==> src/rtl/reg_file_banked.sv <==
// Banked register file for the single-cycle datapath.
// User bank: two registered read ports with write-first bypass and a hardwired zero register.
// Reserved bank: six scratch registers on the sys port, PC and CPSR with dedicated controls.
module reg_file_banked #(
    parameter int              DATA_W   = 32,
    parameter int              ADDR_W   = 3,
    parameter int              ZERO_REG = 7,
    parameter logic [DATA_W-1:0] PC_RESET = '0,
    parameter logic [DATA_W-1:0] PC_STEP  = DATA_W'(4)
) (
    input  logic              clk,
    input  logic              rst,
    input  logic [ADDR_W-1:0] rd_addr1,
    input  logic [ADDR_W-1:0] rd_addr2,
    output logic [DATA_W-1:0] rd_data1,
    output logic [DATA_W-1:0] rd_data2,
    input  logic              wr_en,
    input  logic [ADDR_W-1:0] wr_addr,
    input  logic [DATA_W-1:0] wr_data,
    input  logic              pc_inc,
    input  logic              pc_load,
    input  logic [DATA_W-1:0] pc_load_val,
    output logic [DATA_W-1:0] pc,
    input  logic              flags_we,
    input  logic [3:0]        flags_in,
    output logic [DATA_W-1:0] cpsr,
    input  logic [2:0]        sys_addr,
    input  logic              sys_wr_en,
    input  logic [DATA_W-1:0] sys_wr_data,
    output logic [DATA_W-1:0] sys_rd_data
);

    localparam int DEPTH = 2 ** ADDR_W;
    // Zero register only exists when its index falls inside the user bank.
    localparam bit                ZERO_EN  = (ZERO_REG >= 0) && (ZERO_REG < DEPTH);
    localparam logic [ADDR_W-1:0] ZERO_IDX = ADDR_W'(ZERO_REG);

    logic [DATA_W-1:0] user_regs [DEPTH];
    logic [DATA_W-1:0] sys_regs  [6];
    logic [3:0]        nzcv;

    logic              user_wr_ok;
    logic              sys_wr_ok;
    logic              zero_rd1;
    logic              zero_rd2;
    logic [DATA_W-1:0] rd_next1;
    logic [DATA_W-1:0] rd_next2;
    logic [DATA_W-1:0] sys_next;

    assign user_wr_ok = wr_en && !(ZERO_EN && (wr_addr == ZERO_IDX));
    assign sys_wr_ok  = sys_wr_en && (sys_addr < 3'd6);
    assign zero_rd1   = ZERO_EN && (rd_addr1 == ZERO_IDX);
    assign zero_rd2   = ZERO_EN && (rd_addr2 == ZERO_IDX);

    assign cpsr = {nzcv, {(DATA_W-4){1'b0}}};

    // Next read values: zero register first, then same-edge write bypass, then storage.
    always_comb begin
        rd_next1 = user_regs[rd_addr1];
        rd_next2 = user_regs[rd_addr2];
        sys_next = '0;
        if (zero_rd1)
            rd_next1 = '0;
        else if (wr_en && (wr_addr == rd_addr1))
            rd_next1 = wr_data;
        if (zero_rd2)
            rd_next2 = '0;
        else if (wr_en && (wr_addr == rd_addr2))
            rd_next2 = wr_data;
        case (sys_addr)
            3'd6:    sys_next = pc;
            3'd7:    sys_next = cpsr;
            default: sys_next = (sys_wr_en) ? sys_wr_data : sys_regs[sys_addr];
        endcase
    end

    // User bank storage and registered read ports.
    always_ff @(posedge clk) begin
        if (rst) begin
            for (int i = 0; i < DEPTH; i++)
                user_regs[i] <= '0;
            rd_data1 <= '0;
            rd_data2 <= '0;
        end else begin
            if (user_wr_ok)
                user_regs[wr_addr] <= wr_data;
            rd_data1 <= rd_next1;
            rd_data2 <= rd_next2;
        end
    end

    // Reserved scratch storage and registered sys read port; PC/CPSR are not sys-writable.
    always_ff @(posedge clk) begin
        if (rst) begin
            for (int i = 0; i < 6; i++)
                sys_regs[i] <= '0;
            sys_rd_data <= '0;
        end else begin
            if (sys_wr_ok)
                sys_regs[sys_addr] <= sys_wr_data;
            sys_rd_data <= sys_next;
        end
    end

    // PC: load beats increment; increment wraps modulo 2**DATA_W.
    always_ff @(posedge clk) begin
        if (rst)
            pc <= PC_RESET;
        else if (pc_load)
            pc <= pc_load_val;
        else if (pc_inc)
            pc <= pc + PC_STEP;
    end

    // CPSR NZCV field; the remaining bits are tied to zero.
    always_ff @(posedge clk) begin
        if (rst)
            nzcv <= '0;
        else if (flags_we)
            nzcv <= flags_in;
    end

endmodule

==> config.mk <==
export PLATFORM = ihp-sg13g2
export DESIGN_NAME = reg_file_banked
export DESIGN_NICKNAME = d
export VERILOG_FILES = /design/src/rtl/reg_file_banked.sv
export SDC_FILE = /design/constraint.sdc
export NUM_CORES = 1
export LEC_CHECK = 0
export BUFFER_PORTS_ARGS = -buffer_cell sg13g2_buf_4
export CORE_MARGIN = 20
export CORE_UTILIZATION = 40
export CTS_BUF_LIST = sg13g2_buf_8
export CTS_CLUSTER_SIZE = 8
export DETAILED_ROUTE_END_ITERATION = 6
export SLEW_MARGIN = 15
export SYNTH_ARGS = -nofsm -noshare
export SYNTH_HDL_FRONTEND = slang
export SYNTH_SLANG_ARGS = --single-unit
==> constraint.sdc <==
create_clock -name clk -period 1.1 [get_ports clk]
set_input_delay 0.22 -clock clk [delete_from_list [all_inputs] [get_ports clk]]
set_output_delay 0.22 -clock clk [all_outputs]
set_load 0.02 [all_outputs]
# == Word level (Yosys, flattened, before mapping) ==
# Memory sizes are Yosys's and may differ from the RTL's. A register that Yosys moved wholly into a read port is not among the register bits.
# Cells that the tools add are included.
# totals
register_bits,68
mem_bits_rw,448
word_cells,38
memories,2
# op_classes
n_addsub,1
order_cmp,1
eq_ne,5
mux,18
reduce_logical,8
# memory_table
memory,words,width,read_ports,rd_clocked_by_memory_dff,wr,line,rtl
user_regs,8,32,2,2,8,38,logic [DATA_W-1:0] user_regs [DEPTH];
sys_regs,6,32,1,0,6,39,logic [DATA_W-1:0] sys_regs [6];
# ops
op,n
$mux W32,5
$pmux W32 S2,1
$reduce_or A32 Y1,2
$add A32 B3 Y32 const B,1
$eq A3 B3 Y1 const B,5
$mux W1,10
$mux W3,2
$reduce_or A2 Y1,2
$lt A3 B3 Y1 const B,1
$logic_and A1 B1 Y1,2
$reduce_bool A2 Y1,1
$logic_not A1 Y1,1

# == Logic depth before layout (Yosys ltp) ==
# Gate-level depths: netlist of run 1.
# depth
depth_word,8
depth_mapped,9

# == Worst setup path after synthesis of run 1 ==
# Ideal clock, no wire load.
# synth_path
kind,register -> register
from,register pc[6]
to,register pc[25]
setup_time_ns,0.128
arrival_ns,1.126
required_ns,0.972
slack_ns,-0.154
path_stages_with_launch,10
period_less_slack_ns,1.254
cell_sequence,dfrbpq_1 buf_8 and4_1 buf_2 nand4_1 buf_4 buf_16 nor3_2 xnor2_1 a21oi_1
# synth_via
elab_chain_len,3
# synth_rtl
element,line,rtl
"start, declared",23,"output logic [DATA_W-1:0] pc,"
"start signal, assigned",110,pc <= pc_load_val;
"start signal, assigned",112,pc <= pc + PC_STEP;
$add A32 B3 Y32,112,
$mux W32,111,else if (pc_inc)
$mux W32,109,else if (pc_load)
# No other way between the ends. The select of a mux whose other input is x is not followed.
# A chain may end at the register's enable or synchronous reset.

# == Worst setup path in the final report of run 1 ==
# layout_path
from,register pc[26]
to,register pc[29]
# Same word-level chain as after synthesis.

==> flow_metrics.env, run 1 <==
export IMPL_seq_area_frac_synth_pct=49.71
export IMPL_maxCapViolCount=0
export IMPL_yosys_area_top_type_share_pct=49.71
export IMPL_areaGrowthSynthToFinish_pct=32.90
export IMPL_numCtsBuffers=86
export IMPL_synth_seq_cells=548
export IMPL_rsz0062_at_grt="yes"
export IMPL_pin_count=279
export IMPL_syn_inst=3270
export IMPL_syn_area_um2=54000
export IMPL_metal2_usage_pct=22.75
export IMPL_crit_fanout=4
export IMPL_synth_avg_cell_area_um2=16.51
export IMPL_setup_viol=21
export IMPL_io_buffers=250
export IMPL_wirelength_mm=121.8
export IMPL_overflow=0
export IMPL_grt_busiest_layer="Metal2"
export IMPL_final_antenna_net_count=0
export IMPL_die_h_um=407.4
export IMPL_fin_nets=4659
export IMPL_mostFrequentLayoutCells="nand2_1, tiehi, dfrbpq_1"
export IMPL_path_cells="and4_2, nand4_1, buf_4, buf_1, nor4_2, xnor2_1, a21oi_2"
export IMPL_skew_ns=0.007421
export IMPL_clk_path_buf_depth=3
export IMPL_metal4_usage_pct=0.02780
export IMPL_dpl_hpwl_mm=96.98
export IMPL_die_w_um=407.4
export IMPL_cts_tree="built"
export IMPL_worst_pin_slew_ns=0.2707
export IMPL_drv_fanout=1
export IMPL_cp_top_family="simple AND/OR/NAND/NOR gates"
export IMPL_powerDensity_nw_per_um2=614.4
export IMPL_placementRows=96
export IMPL_drive_gt1_share_pct=17.55
export IMPL_grt_usage_pct=9.430
export IMPL_die_area_um2=166000
export IMPL_yosys_warnings=3
export IMPL_post_drt_via_cell_ratio=5.497
export IMPL_hold_ws_ns=0.07126
export IMPL_slew_viol_final=0
export IMPL_firstDrtPassIters=4
export IMPL_ys_flop_type="dfrbpq_1"
export IMPL_finalCritPeriodShare_pct=124.7
export IMPL_path_buf_inv=2
export IMPL_clk_pin_slew_ns=0.04
export IMPL_cts_sinks=548
export IMPL_gp_congestion=0.5334
export IMPL_synth_area_leaders="dfrbpq_1, nand2_1, o21ai_1"
export IMPL_place_area_um2=67060
export IMPL_via_count=25030
export IMPL_outcome="complete, but fails checks"
export IMPL_first_global_vias=25760
export IMPL_cts_root_buf="buf_8"
export IMPL_clk_latency_ns=0.38
export IMPL_design_area_um2=71770
export IMPL_finalHoldViolations=0
export IMPL_cts_htree_levels=4
export IMPL_fillers=7287
export IMPL_hold_class="in -> reg"
export IMPL_wire_per_inst_um=26.75
export IMPL_grt_max_degree=17
export IMPL_layout_commonest_cell="nand2_1"
export IMPL_grt_first_pass_wirelength_mm=184.6
export IMPL_crit_type="reg -> reg"
export IMPL_violations="max-fanout violations, negative setup slack"
export IMPL_grt_use_metal3_pct=15.61
export IMPL_setup_slack_ns=-0.2716
export IMPL_slowest_delay_ns=0.27
export IMPL_antenna_found_initial=0
export IMPL_cp_start_kind="flop"
export IMPL_synth_top_area_cell="dfrbpq_1"
export IMPL_endpoint_kind="flop"
export IMPL_p_leak_nw=4375
export IMPL_vdd_drop_max_mv=21.33
export IMPL_antenna_cells=0
export IMPL_drc_errors=0
export IMPL_timing_slew_headroom_pct=89.20
export IMPL_cp_arrival_ns=1.64
export IMPL_cp_slowest_cell="nand4_1"
export IMPL_start_util_pct=40.53
export IMPL_core_area_um2=133300
export IMPL_crit_required_ns=1.36
export IMPL_taps=0
export IMPL_drt_iter0_drc=1228
export IMPL_synth_distinct_cells=36
export IMPL_finalCriticalPeriod_ns=1.372
export IMPL_fmax_mhz=729.1
## logic make-up after synthesis
group,after synthesis,synth area share (%)
buffers and inverters,414,7.556
xor gates and xnor gates,36,0.9677
muxes,193,8.850
other,2,0.02688
and+or+nand+nor,1254,18.21
DFF,548,49.71
AOI/OAI and AO/OA,823,14.68
## what timing repair did
item / in CTS / in global routing
hold buffers: 90 / 1
resized for setup: 60 / 52
setup endpoints to repair: 51 / 54
endpoints found under the hold margin: 224 / 1
pin swaps: 26 / 23
setup buffers: 14 / 16
## report_power, final
group | switching (mW) | internal, mW
registers | 0.220 | 27.7
logic | 2.18 | 2.28
clock network | 5.26 | 6.49
## cell type report
cell class,count,area (µm²),share of cell area [%]
Inverter,15,85.28,0.1188
Clock buffer,97,2288,3.188
Tie cell,576,4180,5.825
Clock inverter,4,21.77,0.03034
Sequential cell,548,26870,37.45
Timing Repair Buffer,1007,15180,21.15
Multi-Input combinational cell,2306,23140,32.24
## path summary, 6_finish.rpt
check	endpoint	startpoint	depth (start not counted)	slack [ns]
worst min register to register	sys_regs[1][14]	sys_regs[1][14]	2	0.29
worst max register to register	pc[29]	pc[26]	7	-0.27
worst max-delay path	pc[29]	pc[26]	7	-0.27
worst min-delay path	pc[27]	pc_load_val[27]	3	0.07
## sequential cells by signal (all words and copies together) (netlist names)
register and flops:
nzcv 4, pc 32, rd_data1 32, rd_data2 32, sys_rd_data 32, sys_regs 192
user_regs 224
## per-layer routing
layer   wire [µm]  up-vias
Metal3      55180      361
Metal2      64440    11160
Metal1          -    13510
Metal4       2169        0
Metal5          0        -
## tightest hold or removal path, delay by kind of cell
kind / cells / cell delay, ns
buf+inv: 1 / 0.06
compound gates: 2 / 0.14
## Yosys cell counts, drive strengths merged (15+ instances only)
library cell  count
dfrbpq          548
nand2b          105
nor3             44
buf             399
a22oi            65
o21ai           504
mux4             64
nor2             71
xnor2            24
nand2           889
nor2b            84
a21o             47
a21oi           175
mux2            129
or2              19
a221oi           32
inv              15
## per-stage QoR
stage                     utilization, %  setup TNS (ns)  std cells  worst slack, ns  power (mW)
after floorplan                        -          -1.009       3844         -0.07853       30.38
after global placement             50.32          -66.48       4338          -0.4573       32.20
after detailed placement           50.33          -73.36       4340          -0.4067       32.24
after CTS                          53.47          -2.888       4541          -0.3577       44.14
after global routing               53.86          -5.024       4553          -0.4077       45.41
final                              53.86          -2.911       4553          -0.2716       44.09
(Power assumes the default switching activity.)
==> run 2: changes to the inputs <==
--- a/config.mk
+++ b/config.mk
@@ -9,6 +9,7 @@
 export CORE_MARGIN = 20
 export CORE_UTILIZATION = 40
 export CTS_BUF_LIST = sg13g2_buf_8
+export CTS_CLUSTER_DIAMETER = 150
 export CTS_CLUSTER_SIZE = 8
 export DETAILED_ROUTE_END_ITERATION = 6
 export SLEW_MARGIN = 15
==> constraint.sdc (replaced) <==
create_clock -name clk -period 1.4 [get_ports clk]
set_input_delay 0.28 -clock clk [delete_from_list [all_inputs] [get_ports clk]]
set_output_delay 0.28 -clock clk [all_outputs]
set_load 0.02 [all_outputs]
==> run 2 against run 1 <==
Net effect:
- the run ends with max-fanout violations unresolved
- combinational power down 33%
- clock skew rose by 0.0025 ns
- largest power group unchanged
- worst hold slack worse by 0.0076 ns
- flip-flop and latch count is the same
- die area stayed put
- sequential power decreased by 22%
==> flow_metrics.env, run 2 (same netlist as run 1, synthesis figures left out) <==
export IMPL_vdd_drop_max_mv=14.65
export IMPL_cts_root_buf="buf_8"
export IMPL_fin_nets=4453
export IMPL_grt_usage_pct=9.352
export IMPL_largest_reg_flops=224
export IMPL_cts_htree_levels=4
export IMPL_maxCapViolCount=0
export IMPL_slowest_delay_ns=0.25
export IMPL_skew_ns=0.009940
export IMPL_firstDrtPassIters=5
export IMPL_timing_slew_headroom_pct=88.09
export IMPL_placementRows=96
export IMPL_antenna_cells=0
export IMPL_drive_gt1_share_pct=14.43
export IMPL_crit_type="reg -> reg"
export IMPL_grt_max_degree=17
export IMPL_drt_iter0_drc=1080
export IMPL_cts_tree="built"
export IMPL_crit_required_ns=1.66
export IMPL_mostFrequentLayoutCells="nand2_1, dfrbpq_1, tiehi"
export IMPL_top_regs="user_regs x224, sys_regs x192"
export IMPL_finalCritPeriodShare_pct=93.27
export IMPL_io_buffers=250
export IMPL_layoutNonFillerInstCount=4344
export IMPL_worst_pin_slew_ns=0.2986
export IMPL_start_util_pct=40.53
export IMPL_areaGrowthSynthToFinish_pct=23.66
export IMPL_dpl_hpwl_mm=95.88
export IMPL_first_global_vias=24960
export IMPL_taps=0
export IMPL_postLayoutCoreUtil_pct=50.12
export IMPL_drv_fanout=1
export IMPL_hold_class="in -> reg"
export IMPL_violations="max-fanout violations"
export IMPL_endpoint_kind="flop"
export IMPL_die_w_um=407.4
export IMPL_cp_start_kind="flop"
export IMPL_crit_fanout=8
export IMPL_final_antenna_net_count=0
export IMPL_finalHoldViolations=0
export IMPL_design_area_um2=66780
export IMPL_finalCriticalPeriod_ns=1.306
export IMPL_core_area_um2=133300
export IMPL_clk_latency_ns=0.39
export IMPL_die_h_um=407.4
export IMPL_wire_per_inst_um=27.87
export IMPL_outcome="complete, but fails checks"
export IMPL_via_count=24500
export IMPL_p_total_mw=34.15
export IMPL_slew_viol_final=0
export IMPL_placed_cells=4235
export IMPL_grt_first_pass_wirelength_mm=181.9
export IMPL_cp_slowest_cell="dfrbpq_1"
export IMPL_cp_top_family="simple AND/OR/NAND/NOR gates"
export IMPL_path_buf_inv=2
export IMPL_hold_ws_ns=0.06369
export IMPL_numCtsBuffers=86
export IMPL_cp_arrival_ns=1.56
export IMPL_powerDensity_nw_per_um2=511.4
export IMPL_overflow=0
export IMPL_p_leak_nw=4548
export IMPL_top_register="user_regs"
export IMPL_die_area_um2=166000
export IMPL_antenna_found_initial=0
export IMPL_wirelength_mm=121.1
export IMPL_gp_congestion=0.5224
export IMPL_setup_viol=0
export IMPL_clk_pin_slew_ns=0.03
export IMPL_fmax_mhz=765.8
export IMPL_clk_path_buf_depth=3
export IMPL_drc_errors=0
export IMPL_layout_commonest_cell="nand2_1"
export IMPL_post_drt_via_cell_ratio=5.640
export IMPL_place_area_um2=64310
export IMPL_cts_sinks=548
export IMPL_path_cells="nand3_1, or4_1, buf_2, buf_1, nor3_2, xnor2_1, a21oi_1"
export IMPL_pin_count=279
==> run 2: cell count changes in the layout (fill, tap and decap cells not counted), sizes merged <==
cell,change
inv,-3
buf,-124
dlygate4sd3,-82
==> run 2: repair_timing <==
item / in CTS / in global routing
hold endpoints to repair: 2 / 7
gates resized for setup: 0 / 1
endpoints found under the setup margin: 0 / 4
setup buffers: 0 / 2
hold buffers: 2 / 7
==> run 2: metrics by stage <==
step                      setup slack, ns  TNS (ns)
final                             0.09426         0
after CTS                         0.05832         0
after floorplan                    0.1459         0
after global routing             -0.01003  -0.02075
after global placement           -0.06323   -0.5038
after detailed placement          -0.2134    -1.733
==> run 2: final cells by class <==
type	instances	area [µm²]
timing repair buffer	801	10310
clock inverter	1	10.89
inverter	15	85.28
multi-input combinational	2306	23060
fill	7634	66470
tie	576	4180
sequential	548	26850
clock buffer	97	2288
==> run 2: power breakdown <==
group / total, mW / internal [mW] / switching, mW
clock: 9.24 / 5.10 / 4.14
sequential: 21.9 / 21.7 / 0.181
combinational: 3.00 / 1.38 / 1.62
==> run 2: worst register-to-register path, stage delays in order, from the launching register on <==
cell and delay [ns]:
dfrbpq_1 0.25, nand3_1 0.16, or4_1 0.23, buf_2 0.17
buf_1 0.12, nor3_2 0.08, xnor2_1 0.11, a21oi_1 0.07
==> run 2: worst paths after layout <==
kind	startpoint	slack, ns	end	cells past startpoint
worst min register to register	sys_regs[1][1]	0.29	sys_regs[1][1]	2
worst max-delay path	pc[13]	0.09	pc[24]	7
worst max register to register	pc[13]	0.09	pc[24]	7
worst min-delay path	wr_data[28]	0.06	user_regs[0][28]	3
==> run 2: routing by layer <==
layer	routed length [µm]	up-vias	GRT usage (%)
Metal4	2740	0	0.04548
Metal3	54330	374	15.31
Metal5	0	-	0
Metal1	-	13100	-
Metal2	63990	11030	22.75
